<file path="src/rtl/trace_config_sequencer.sv">
// trace_config_sequencer: buffers host config writes, drains the trace
// pipeline, then broadcasts each (configId, configData) pair once with
// tracing dropped before returning the pipeline to tracing.
`timescale 1ns/1ps

module trace_config_sequencer #(
  parameter int unsigned CMD_DEPTH    = 4,
  parameter int unsigned DRAIN_CYCLES = 8,
  parameter logic [7:0]  IDLE_ID      = 8'hFF
) (
  input  logic       clk,
  input  logic       rst,
  input  logic       cmd_valid,
  output logic       cmd_ready,
  input  logic [7:0] cmd_id,
  input  logic [7:0] cmd_data,
  input  logic       cmd_last,
  input  logic       enqueue_in,
  output logic       enqueue_out,
  input  logic       pipe_valid,
  output logic       tracing,
  output logic [7:0] configId,
  output logic [7:0] configData,
  output logic       busy,
  output logic       cfg_done
);

  localparam int unsigned PTR_W  = $clog2(CMD_DEPTH);
  localparam int unsigned CNT_W  = PTR_W + 1;
  localparam int unsigned QCNT_W = $clog2(DRAIN_CYCLES + 1);

  // One buffered host command: batch terminator plus the (id, data) pair.
  typedef struct packed {
    logic       last;
    logic [7:0] id;
    logic [7:0] data;
  } cmd_t;

  typedef enum logic [1:0] {
    ST_TRACE  = 2'd0,
    ST_DRAIN  = 2'd1,
    ST_APPLY  = 2'd2,
    ST_SETTLE = 2'd3
  } state_t;

  cmd_t              mem [CMD_DEPTH];
  logic [PTR_W-1:0]  wr_ptr;
  logic [PTR_W-1:0]  rd_ptr;
  logic [CNT_W-1:0]  count;
  logic              full;
  logic              empty;
  logic              push;
  logic              pop;
  cmd_t              head;
  state_t            state;
  logic [QCNT_W-1:0] qcnt;

  // FIFO status and handshake; a full FIFO refuses a push even on a pop cycle.
  assign full      = (count == CNT_W'(CMD_DEPTH));
  assign empty     = (count == '0);
  assign push      = cmd_valid & ~full;
  assign pop       = (state == ST_APPLY) & ~empty;
  assign head      = mem[rd_ptr];
  assign cmd_ready = ~full;

  // Upstream enqueues pass only while tracing normally; otherwise dropped.
  assign enqueue_out = enqueue_in & (state == ST_TRACE);
  assign busy        = (state != ST_TRACE);

  // Command storage; contents need no reset since the pointers gate reads.
  always_ff @(posedge clk) begin
    if (push) begin
      mem[wr_ptr] <= '{last: cmd_last, id: cmd_id, data: cmd_data};
    end
  end

  // FIFO pointers and occupancy; reset flushes any queued commands.
  always_ff @(posedge clk) begin
    if (rst) begin
      wr_ptr <= '0;
      rd_ptr <= '0;
      count  <= '0;
    end else begin
      if (push) begin
        wr_ptr <= wr_ptr + PTR_W'(1);
      end
      if (pop) begin
        rd_ptr <= rd_ptr + PTR_W'(1);
      end
      case ({push, pop})
        2'b10:   count <= count + CNT_W'(1);
        2'b01:   count <= count - CNT_W'(1);
        default: count <= count;
      endcase
    end
  end

  // Reconfiguration sequencer with registered broadcast outputs.
  always_ff @(posedge clk) begin
    if (rst) begin
      state      <= ST_TRACE;
      tracing    <= 1'b1;
      configId   <= IDLE_ID;
      configData <= 8'h00;
      cfg_done   <= 1'b0;
      qcnt       <= '0;
    end else begin
      cfg_done <= 1'b0;
      unique case (state)
        ST_TRACE: begin
          tracing  <= 1'b1;
          configId <= IDLE_ID;
          qcnt     <= '0;
          if (!empty) begin
            state <= ST_DRAIN;
          end
        end
        ST_DRAIN: begin
          // Any pipeline activity restarts the quiet window.
          if (pipe_valid) begin
            qcnt <= '0;
          end else if (qcnt == QCNT_W'(DRAIN_CYCLES - 1)) begin
            qcnt    <= '0;
            tracing <= 1'b0;
            state   <= ST_APPLY;
          end else begin
            qcnt <= qcnt + QCNT_W'(1);
          end
        end
        ST_APPLY: begin
          // One write per cycle; an empty FIFO stalls the batch indefinitely.
          if (pop) begin
            configId   <= head.id;
            configData <= head.data;
            if (head.last) begin
              cfg_done <= 1'b1;
              state    <= ST_SETTLE;
            end
          end else begin
            configId <= IDLE_ID;
          end
        end
        ST_SETTLE: begin
          configId <= IDLE_ID;
          tracing  <= 1'b1;
          state    <= ST_TRACE;
        end
        default: begin
          state <= ST_TRACE;
        end
      endcase
    end
  end

endmodule
</file>
<file path="config.mk">
export PLATFORM = asap7
export DESIGN_NAME = trace_config_sequencer
export DESIGN_NICKNAME = d
export VERILOG_FILES = /design/src/rtl/trace_config_sequencer.sv
export SDC_FILE = /design/constraint.sdc
export NUM_CORES = 1
export LEC_CHECK = 0
export BUFFER_PORTS_ARGS = -buffer_cell BUFx3_ASAP7_75t_R
export CAP_MARGIN = 10
export CORE_MARGIN = 1
export CORE_UTILIZATION = 45
export CORNER = BC
export CTS_BUF_LIST = BUFx4_ASAP7_75t_R BUFx8_ASAP7_75t_R
export CTS_CLUSTER_SIZE = 28
export DETAILED_ROUTE_END_ITERATION = 7
export GPL_TIMING_DRIVEN = 0
export SYNTH_ARGS = -nofsm -noshare
export SYNTH_HDL_FRONTEND = slang
export SYNTH_SLANG_ARGS = --single-unit
</file>
<file path="constraint.sdc">
# times in ps, capacitances in fF
create_clock -name clk -period 285 [get_ports clk]
set_input_delay 42.75 -clock clk [delete_from_list [all_inputs] [get_ports clk]]
set_output_delay 42.75 -clock clk [all_outputs]
set_load 0.5 [all_outputs]
</file>
Yosys cells after proc, flatten, opt, wreduce, memory -nomap -nowiden
Memories as Yosys holds them, arrays and structs flattened. A register that Yosys moved wholly into a read port is not among the register bits.
Index checks and enable logic that the tools add are counted.
{"block": "op_classes", "addsub": 5, "n_eq_ne": 12, "muxes": 20, "bitwise_logic": 7, "n_reduce_logical": 12}
{"cell": "8-bit one-hot mux with 2 select lines", "count": 1}
{"cell": "2-bit two-way mux", "count": 7}
{"cell": "2-bit != test, second input constant", "count": 5}
{"cell": "2-bit nonzero test", "count": 5}
{"cell": "4-bit two-way mux", "count": 2}
{"cell": "8-bit two-way mux", "count": 1}
{"cell": "2-bit one-hot mux with 4 select lines", "count": 1}
{"cell": "4-bit one-hot mux with 2 select lines", "count": 1}
{"cell": "2-bit == test, second input constant", "count": 3}
{"cell": "3-bit one-hot mux with 2 select lines", "count": 1}
{"cell": "1-bit two-way mux", "count": 5}
{"cell": "5-bit AND reduction", "count": 1}
{"cell": "2-bit by 1-bit adder with 2-bit output, second input constant", "count": 2}
{"cell": "4-bit by 1-bit adder with 4-bit output, second input constant", "count": 1}
{"cell": "2-bit by 1-bit == test with 1-bit output, second input constant", "count": 2}
{"cell": "4-bit by 3-bit == test with 1-bit output, second input constant", "count": 1}
{"cell": "1-bit NOT", "count": 4}
{"cell": "3-bit by 1-bit adder with 3-bit output, second input constant", "count": 1}
{"cell": "1-bit bitwise AND", "count": 3}
{"cell": "3-bit == test, second input constant", "count": 1}
{"cell": "3-bit zero test", "count": 1}
{"cell": "3-bit AND reduction", "count": 1}
{"cell": "3-bit OR reduction", "count": 1}
{"cell": "3-bit by 1-bit subtractor with 3-bit output, second input constant", "count": 1}
{"cell": "4 further kinds", "count": 4}
{"block": "word_totals", "reg_bits": 31, "ram_bits": 68, "in_bits": 22, "out_inout_bits": 21, "wordCells": 66, "n_memories": 1}
{"memory": "mem", "words": 4, "width": 17, "rd": 1, "rd_ports_with_merged_regs": 1, "write_ports": 1, "line_no": "46", "text": "cmd_t mem [CMD_DEPTH];"}

Longest topological paths before layout
Gate-level depths: netlist of run 1.
{"block": "depth", "word_depth": 5, "depth_mapped": 7, "depth_no_buf": 4}

Worst setup path before layout of run 1
OpenSTA, ideal clock, no wires.
{"block": "synth_timing", "kind": "register to register", "start": "register with a tool-made name", "end": "register configData[2]", "setup_ps": 10.1, "t_arrival_ps": 161.1, "required_time_ps": 274.9, "setup_slack_ps": 113.8, "path_stages_with_launch": 6, "n_path_buf": 1, "synth_period_minus_slack_ps": 171.2, "cell_sequence": "DFFHQNx1 > INVx1 > BUFx2 > OA211x2 > OR3x1 > OA211x2"}
{"element": "end signal: assignment", "line_no": "134", "text": "configData <= head.data;"}
{"element": "end: declaration", "line_no": "23", "text": "output logic [7:0] configData,"}

Worst setup path after layout of run 1
{"block": "layout_timing", "start": "register state[0]", "end": "output enqueue_out"}
{"block": "layout_between", "elab_chain_len": 2}
{"element": "start: declaration", "line_no": "55", "text": "state_t state;"}
{"element": "start signal: assignment", "line_no": "101", "text": "state <= ST_TRACE;"}
{"element": "start signal: assignment", "line_no": "115", "text": "state <= ST_DRAIN;"}
{"element": "start signal: assignment", "line_no": "125", "text": "state <= ST_APPLY;"}
{"element": "2-bit zero test", "line_no": "67", "text": "assign enqueue_out = enqueue_in & (state == ST_TRACE);"}
{"element": "1-bit bitwise AND", "line_no": "67"}
{"element": "end: declaration", "line_no": "19", "text": "output logic enqueue_out,"}
Every way passes these cells.

==> results of run 1 <==
cell usage in the layout, fill, tap and decap left out, drive strengths merged, types with 5 or more instances in the layout:
cell type,count
AO21,58
OA211,46
DFFHQN,101
INV,99
AND2,6
OR3,16
AND3,42
OA21,22
OR4,17
OR2,9
BUF,100
NAND2,41
NOR2,5
AOI21,21
OA33,8
area by class of cell:
class	instances	area [um2]	area share, %
buffer	43	4.40	5.76
clock buffer	15	1.60	2.10
clock inverter	1	0.0729	0.0954
inverter	98	4.32	5.65
multi-input combinational	302	30.3	39.6
sequential	101	29.5	38.5
tap	90	2.62	3.44
timing repair buffer	42	3.67	4.81
worst paths after layout:
check / endpoint / slack [ps]
worst min-delay path: mem[1][13] / 5
worst min register to register: qcnt[2] / 37
worst max register to register: state[0] / 85
worst max-delay path: enqueue_out / 58
registers in the layout, indices dropped and copies added, names as in the netlist, named ones only:
name and count:
tracing 1, configData 8, count 3, state 2, mem 68, configId 8
cfg_done 1, qcnt 4, wr_ptr 2, rd_ptr 2
cell families (layout without fill, tap and decap cells):
logic type	Yosys count	in the layout	share of synthesized area (%)
XOR/XNOR	1	1	0.234
flip-flops	101	101	43.0
AO/OA/AOI/OAI	161	161	25.2
buffers and inverters	141	199	12.7
AND/OR/NAND/NOR	140	140	18.8
layer usage:
| metal | vias up | wire, um | global-route usage, % |
|---|---|---|---|
| M6 | 0 | 0 | 0 |
| M3 | 254 | 716 | 17.8 |
| M1 | 1933 | - | - |
| M5 | 0 | 40 | 2.84 |
| M4 | 42 | 122 | 2.04 |
| M7 | - | 0 | 0 |
| M2 | 2708 | 672 | 22.9 |
power breakdown:
| group | total, mW | leakage [nW] | switching, mW | internal [mW] |
|---|---|---|---|---|
| Sequential | 0.764 | 15.7 | 0.0604 | 0.703 |
| Combinational | 0.309 | 32.4 | 0.141 | 0.168 |
| Clock | 0.309 | 1.27 | 0.175 | 0.135 |
| Total | 1.38 | 49.3 | 0.376 | 1.01 |
metrics by stage:
step           std cells  instance area [um2]  utilization (%)  hold slack, ps  worst slack (ps)
6_report             692                 76.4             51.3            5.12              58.2
5_1_grt              692                 76.4             51.3            3.10              49.9
4_1_cts              692                 76.4             51.3            4.93              57.5
3_5_place_dp         676                 74.7             50.2            36.3              82.3
3_3_place_gp         676                 74.7             50.2            36.2              79.9
2_1_floorplan        544                 68.4                -            35.0               114
worst reg2reg max path, stage delays in order, from the launching register on:
cell and delay [ps]:
DFFHQNx1 62, INVx1 31, BUFx2 31, OA211x2 32
AO21x1 20, AO32x1 24
==> results_dict.tcl, run 1 <==
set metrics [dict create \
    synth_area_leaders "DFFHQNx1 43%, OA211x2 7.8%, AO21x1 6.5%, INVx1 6.1%, AND3x1 5.2%" \
    rsz0062_at_grt "false" \
    cts_hold_buf 0 \
    grt_overflow 0 \
    hp-start "cmd_id[5]" \
    nets 619 \
    maxCapViolCount 0 \
    antenna_cells 0 \
    gr-usage-all-layers_pct 9.34 \
    ios 43 \
    portBuffers 42 \
    yosys_warnings 1 \
    p_leak_nw 49.3 \
    power_density_nw_per_um2 18100 \
    crit_type "reg -> out" \
    gp_congestion 0.543 \
    synth_async_sr_flop_share_pct 0 \
    ir_worst_vdd_mv 4.97 \
    grt_pass1_vias 4435 \
    n_fill_cell 863 \
    arrival_ps 184 \
    cp_slowest_cell "DFFHQNx1" \
    layout-drive-gt1-share_pct 34.6 \
    skew_ps 3.36 \
    fin_crit_sh_pct 79.6 \
    path_depth 4 \
    critPathMostFrequentCell "BUFx2" \
    setup_violations 0 \
    core_area_um2 149 \
    cp.required_ps 242 \
    start_util_pct 45.9 \
    wl_per_cell_um 2.24 \
    cts_tree "built" \
    syn_nets 566 \
    die_w_um 14.3 \
    cp-start-kind "flop" \
    root_buffer "BUFx4" \
    rows 45 \
    mappedNetlistArea_um2 68.4 \
    synthTopCellsByCount "101 x DFFHQNx1, 96 x INVx1, 51 x AO21x1" \
    ys.flop_type "DFFHQNx1" \
    cpPeakStageDelay_ps 41 \
    cts_setup_buffers 0 \
    crit_buf_inv 3 \
    cts_resized 0 \
    grt_pass1_wl_um 2380 \
    power.total_mw 1.38 \
    outcome "finished, final reports clean" \
    num_vias 4937 \
    synth_top_area_share_pct 43.0 \
    yosys.area.top_type "DFFHQNx1" \
    drt_iter0_drc 96 \
    ys_types 31 \
    slew_violations 0 \
    ant_nets 0 \
    die-area_um2 205 \
    cts.clk_slew.worst_paths_ps 22 \
    period_minus_slack_ps 227 \
    drt-pass1-iter-count 4 \
    clock_latency_ps 50 \
    area_delta_synth_final_pct 11.7 \
    startpoint "state[0]" \
    hold_viol_final 0 \
    synth_most_common_cell "DFFHQNx1" \
    clk_path_buf_depth 2 \
    yosysSeqAreaShare_pct 43.0 \
    max_slew_margin_pct 79.0 \
    hold_path_class "in -> reg" \
    viasPerCell 7.13 \
    synth-seq-cells 101 \
    h-tree-depth 3 \
    grt_max_degree 15 \
    avgSynthCellArea_um2 0.126 \
    drc 0 \
    cp_cell_sequence "BUFx2, BUFx2, AND3x1, BUFx3" \
    tightest_slew_ps 67.2 \
    cts.sinks 101 \
    netlist_instances 544 \
    cp-end-kind "output pin" \
    crit_family "buffers and inverters" \
    fmax_ghz 4.41 \
    r2r_cells 5 \
    hold_depth 2 \
    worstPathMaxFanout 10 \
    numCtsBuffers 9 \
    fp.dieH_um 14.3 \
    hpwlAfterDp_um 1050 \
    fin_tns_setup_ps 0 \
    drt_wl_total_um 1550 \
]
(Power assumes the default switching activity.)
==> run 2, diff against run 1 <==
--- a/config.mk
+++ b/config.mk
@@ -5,6 +5,7 @@
 export SDC_FILE = /design/constraint.sdc
 export NUM_CORES = 1
 export LEC_CHECK = 0
+export ABC_AREA = 1
 export BUFFER_PORTS_ARGS = -buffer_cell BUFx3_ASAP7_75t_R
 export CAP_MARGIN = 10
 export CORE_MARGIN = 1
==> constraint.sdc (replaced) <==
# times in ps, capacitances in fF
create_clock -name clk -period 235 [get_ports clk]
set_input_delay 35.25 -clock clk [delete_from_list [all_inputs] [get_ports clk]]
set_output_delay 35.25 -clock clk [all_outputs]
set_load 0.5 [all_outputs]
==> run 2 against run 1 <==
Net effect: combinational power increased by 130%; global-route usage decreased by 0.86 points; synthesized cell count increased by 5.3%; sequential power increased by 31%; clock-buffer cell count decreased by 4; setup slack got worse by 41 ps; sequential share of layout area decreased by 1.1 points; sequential cell count unchanged; final area increased by 3.0%; clock power increased by 17%; critical path type is now reg -> reg; largest cell class unchanged.
==> results_dict.tcl, run 2 <==
set metrics [dict create \
    die-area_um2 210 \
    drt_wl_total_um 1380 \
    grt_max_degree 17 \
    wl_per_cell_um 1.90 \
    multi_input_area_um2 34.0 \
    hold_viol_final 0 \
    cts_tree "built" \
    hold_path_end "mem[3][3]" \
    layout-drive-gt1-share_pct 18.7 \
    timing.final.ws_setup_ps 17.0 \
    skew_ps 3.74 \
    synth_most_common_cell "DFFHQNx1" \
    netlist_instances 573 \
    portBuffers 42 \
    crit_buf_inv 1 \
    antenna_cells 0 \
    fin_crit_sh_pct 92.8 \
    area_delta_synth_final_pct 11.8 \
    worstPathMaxFanout 10 \
    core_area_um2 155 \
    grt_pass1_wl_um 2210 \
    cp_slowest_cell "DFFHQNx1" \
    r2r-end "mem[1][16]" \
    grt_overflow 0 \
    hp-start "cmd_data[3]" \
    slew_violations 0 \
    synthTopCellsByCount "101 x DFFHQNx1, 97 x INVx1, 88 x NAND2x1" \
    tightest_slew_ps 76.6 \
    hpwlAfterDp_um 988 \
    fin_tns_setup_ps 0 \
    max_slew_margin_pct 76.1 \
    gr-usage-all-layers_pct 8.49 \
    crit_type "reg -> reg" \
    largest-register "mem" \
    grt_pass1_vias 4342 \
    clk_path_buf_depth 2 \
    largest_reg_flops 68 \
    p_leak_nw 47.1 \
    yosys_warnings 1 \
    avgSynthCellArea_um2 0.123 \
    gp_congestion 0.558 \
    period_minus_slack_ps 218 \
    cts_hold_buf 0 \
    yosys.area.top_type "DFFHQNx1" \
    cp-end-kind "flop" \
    crit_family "simple AND/OR/NAND/NOR gates" \
    fmax_ghz 4.59 \
    viasPerCell 6.37 \
    fp.dieH_um 14.5 \
    drc 0 \
    synth_top_area_share_pct 41.9 \
    outcome "finished, final reports clean" \
    cp_cell_sequence "NAND2x2, OAI21x1, NOR2x2, NAND2x1, BUFx3, NAND2x1, OAI21x1" \
    ant_nets 0 \
    nets 652 \
    r2r-start "count[0]" \
    syn_nets 595 \
    synth_area_leaders "DFFHQNx1 42%, OAI21x1 14%, NAND2x1 11%, AO21x1 9.7%, INVx1 6.0%" \
    n_fill_cell 867 \
    num_vias 4629 \
    largestRegisters "mem x68, configData x8, configId x8" \
    setup_violations 0 \
    drt_iter0_drc 86 \
    drt-pass1-iter-count 4 \
    layout_common_cells "101 x DFFHQNx1, 97 x INVx1, 88 x NAND2x1" \
    die_w_um 14.5 \
    final_common_cell "DFFHQNx1" \
    cp-start-kind "flop" \
    start_util_pct 45.4 \
    h-tree-depth 3 \
    rows 46 \
    ys.flop_type "DFFHQNx1" \
    synth_async_sr_flop_share_pct 0 \
    cp.required_ps 275 \
    hold_depth 3 \
    regArea_um2 29.5 \
    pre_cts_ws_ps 1.06 \
    ios 43 \
    numCtsBuffers 9 \
    r2r_cells 7 \
    synth-seq-cells 101 \
    cts.clk_slew.worst_paths_ps 23 \
    root_buffer "BUFx4" \
    mappedNetlistArea_um2 70.4 \
    r2r_slack_ps 17 \
    yosysSeqAreaShare_pct 41.9 \
    arrival_ps 258 \
    maxCapViolCount 0 \
    hold_path_class "in -> reg" \
    power_density_nw_per_um2 26200 \
    clock_latency_ps 51 \
    ir_worst_vdd_mv 6.08 \
    rsz0062_at_grt "false" \
    ys_types 25 \
    cts.sinks 101 \
    cpPeakStageDelay_ps 56 \
]
==> run 2: logic make-up (layout without fill, tap and decap cells) <==
kind of cell | after synthesis | after routing | synth area share, %
compound gates | 191 | 191 | 28.3
simple gates | 151 | 151 | 19.5
buf+inv | 128 | 190 | 9.88
flops | 101 | 101 | 41.9
xor+xnor | 2 | 2 | 0.456
==> run 2: worst max-delay path by stage <==
stage                         from          to  slack, ps  depth (start not counted)
after detailed placement  count[0]  mem[2][12]          1                          7
after CTS                 count[0]   mem[1][9]          7                          7
after floorplan           count[0]   wr_ptr[1]         27                          7
final                     count[0]  mem[1][16]         17                          7
after global routing      count[0]  mem[1][11]         11                          7
after global placement    count[0]  mem[2][12]          4                          7
==> run 2: timing repair <==
| item | in CTS | in global routing |
|---|---|---|
| gates resized for setup | 0 | 0 |
| setup buffers | 2 | 2 |
| endpoints found under the setup margin | 3 | 12 |
| pin swaps | 1 | 1 |
==> run 2: cell type report <==
cell class                      count  area share (%)
Multi-Input combinational cell    344            43.2
Sequential cell                   101            37.4
Inverter                           98            5.47
Timing Repair Buffer               46            5.11
Tap cell                           92            3.41
Buffer                             30            3.37
Clock buffer                       11            1.52
Clock inverter                      5           0.537
==> run 2: tightest hold or removal path, cell delays in order <==
cell,delay [ps]
BUFx3,10
INVx1,15
OAI21x1,8
==> run 2: per-stage QoR <==
step                total power [mW]  utilization (%)  hold slack (ps)  cells  cell area, um2
finish                          2.07             50.8             3.44    727            78.7
global route                    2.14             50.8            0.142    727            78.7
CTS                             2.08             50.7             1.58    725            78.5
detailed placement              1.73             49.5             42.6    707            76.7
global placement                1.72             49.5             42.4    707            76.7
floorplan                       1.62                -             41.6    573            70.4
==> run 2: per-layer routing <==
layer  track usage [%]  vias to the layer above  wire length, um
M1                   -                     1929                -
M2                20.0                     2501              582
M3                16.4                      170              671
M4                3.04                       29               98
M5                1.81                        0               29
M6                   0                        0                0
M7                   0                        -                0
==> run 2: power by group <==
group          switching (mW)  internal (mW)  total [mW]
clock                   0.229          0.134       0.363
combinational           0.407          0.295       0.703
sequential             0.0752          0.924        1.00
==> run 3, diff against run 2 <==
--- a/config.mk
+++ b/config.mk
@@ -5,7 +5,6 @@
 export SDC_FILE = /design/constraint.sdc
 export NUM_CORES = 1
 export LEC_CHECK = 0
-export ABC_AREA = 1
 export BUFFER_PORTS_ARGS = -buffer_cell BUFx3_ASAP7_75t_R
 export CAP_MARGIN = 10
 export CORE_MARGIN = 1
==> run 3 against run 2 <==
Net effect: via count rose by 8.3%; critical endpoint is now enqueue_out; sequential power fell by 7%; final area fell by 1.2%; clock-buffer cell count rose by 4; largest power group unchanged; clock power rose by 4%.
==> results_dict.tcl, run 3 (same netlist as run 1, synthesis figures left out) <==
set metrics [dict create \
    outcome "finished, final reports clean" \
    p_int_mw 1.23 \
    drt_iter0_drc 105 \
    m2Wirelength_um 682 \
    largest-register "mem" \
    switching_power_mw 0.459 \
    gp_congestion 0.543 \
    viasPerCell 7.06 \
    worstPathMaxFanout 10 \
    drt-pass1-iter-count 4 \
    r2r_cells 5 \
    hold_viol_final 0 \
    arrival_ps 184 \
    setup_violations 0 \
    largestRegisters "mem x68, configData x8, configId x8" \
    gr-usage-all-layers_pct 9.39 \
    die_w_um 14.3 \
    ir_worst_vdd_mv 6.03 \
    maxCapViolCount 0 \
    tightest_slew_ps 67.4 \
    core_area_um2 149 \
    rows 45 \
    power.total_mw 1.68 \
    slew_violations 0 \
    hold_depth 3 \
    area_delta_synth_final_pct 13.6 \
    die-area_um2 205 \
    h-tree-depth 3 \
    period_minus_slack_ps 219 \
    final_common_cell "DFFHQNx1" \
    num_vias 5014 \
    hpwlAfterDp_um 1050 \
    cp.required_ps 200 \
    numCtsBuffers 9 \
    cts.sinks 101 \
    wl_per_cell_um 2.20 \
    clk_path_buf_depth 2 \
    fp.dieH_um 14.3 \
    root_buffer "BUFx4" \
    cts_tree "built" \
    clock_latency_ps 50 \
    portBuffers 42 \
    wl_m4_um 120 \
    largest_reg_flops 68 \
    pwr-share-comb_pct 22.7 \
    layout-drive-gt1-share_pct 36.5 \
    drt_wl_total_um 1560 \
    crit_type "reg -> out" \
    fmax_ghz 4.57 \
    ant_nets 0 \
    hp-start "cmd_id[5]" \
    power_density_nw_per_um2 21700 \
    p_leak_nw 50.1 \
    power_frac_clock_pct 22.3 \
    p_sw_share_pct 27.2 \
    final_cells 710 \
    wl_m3_um 717 \
    hold_path_end "mem[1][13]" \
    r2r_slack_ps 35 \
    placed_cells 676 \
    grt_pass1_vias 4497 \
    fin_tns_setup_ps 0 \
    hold_path_class "in -> reg" \
    power_frac_seq_pct 55.0 \
    antenna_cells 0 \
    cts_setup_buffers 0 \
    cp-end-kind "output pin" \
    ios 43 \
    start_util_pct 45.9 \
    fin_crit_sh_pct 93.2 \
    cts.clk_slew.worst_paths_ps 22 \
    max_slew_margin_pct 78.9 \
    grt_overflow 0 \
    top_layer "M5" \
    grt_pass1_wl_um 2390 \
    layout_common_cells "101 x DFFHQNx1, 96 x INVx1, 51 x AO21x1" \
    skew_ps 3.48 \
    nets 637 \
    rsz0062_at_grt "false" \
    cp-start-kind "flop" \
    r2r-end "state[0]" \
    drc 0 \
    grt_max_degree 15 \
]
==> run 3: cell type report <==
class	count	area, um2
repair buffers	60	4.99
plain buffers	43	4.40
clock inverters	1	0.0729
well taps	90	2.62
multi-input cells	302	30.3
clock buffers	15	1.60
fillers	857	71.2
inverters	98	4.32
flip-flops and latches	101	29.5
==> run 3: power by group through the flow <==
| stage | clock network, mW | logic [mW] | registers, mW |
|---|---|---|---|
| after floorplan | 0 | 0.323 | 0.947 |
| after global placement | 0 | 0.369 | 0.953 |
| after detailed placement | 0 | 0.372 | 0.954 |
| after CTS | 0.380 | 0.381 | 0.927 |
| after global routing | 0.394 | 0.402 | 0.934 |
| final | 0.376 | 0.382 | 0.926 |
==> run 3: how the worst max path moves through the flow <==
stage | to | depth (start not counted) | slack, ps | start
after floorplan | configData[2] | 5 | 64 | flop
after global placement | configData[2] | 5 | 30 | flop
after detailed placement | configData[2] | 5 | 32 | flop
after CTS | enqueue_out | 4 | 15 | state[0]
after global routing | enqueue_out | 4 | 7 | state[0]
final | enqueue_out | 4 | 16 | state[0]
==> run 3: what timing repair did <==
| item | 4_1_cts | 5_1_grt |
|---|---|---|
| resized for setup | 0 | 0 |
| hold endpoints to repair | 17 | 1 |
| hold buffers | 17 | 1 |
==> run 3: through the flow <==
| step | worst slack [ps] | area [um2] | hold slack [ps] | util, % |
|---|---|---|---|---|
| after floorplan | 63.8 | 68.4 | 35.0 | - |
| after global placement | 29.9 | 74.7 | 36.2 | 50.2 |
| after detailed placement | 32.3 | 74.7 | 36.3 | 50.2 |
| after CTS | 15.0 | 77.6 | 0.258 | 52.1 |
| after global routing | 7.36 | 77.7 | 7.60 | 52.2 |
| final | 16.1 | 77.7 | 10.2 | 52.2 |
==> run 3: critical path, cell delays in order (launching register included) <==
cell,delay (ps)
DFFHQNx1,41
BUFx2,27
BUFx2,31
AND3x1,22
BUFx3,12
==> run 3: routing by layer <==
layer	up-vias	track usage (%)
M1	1969	-
M2	2748	23.0
M3	259	17.9
M4	38	2.07
M5	0	2.84
M6	0	0
M7	-	0
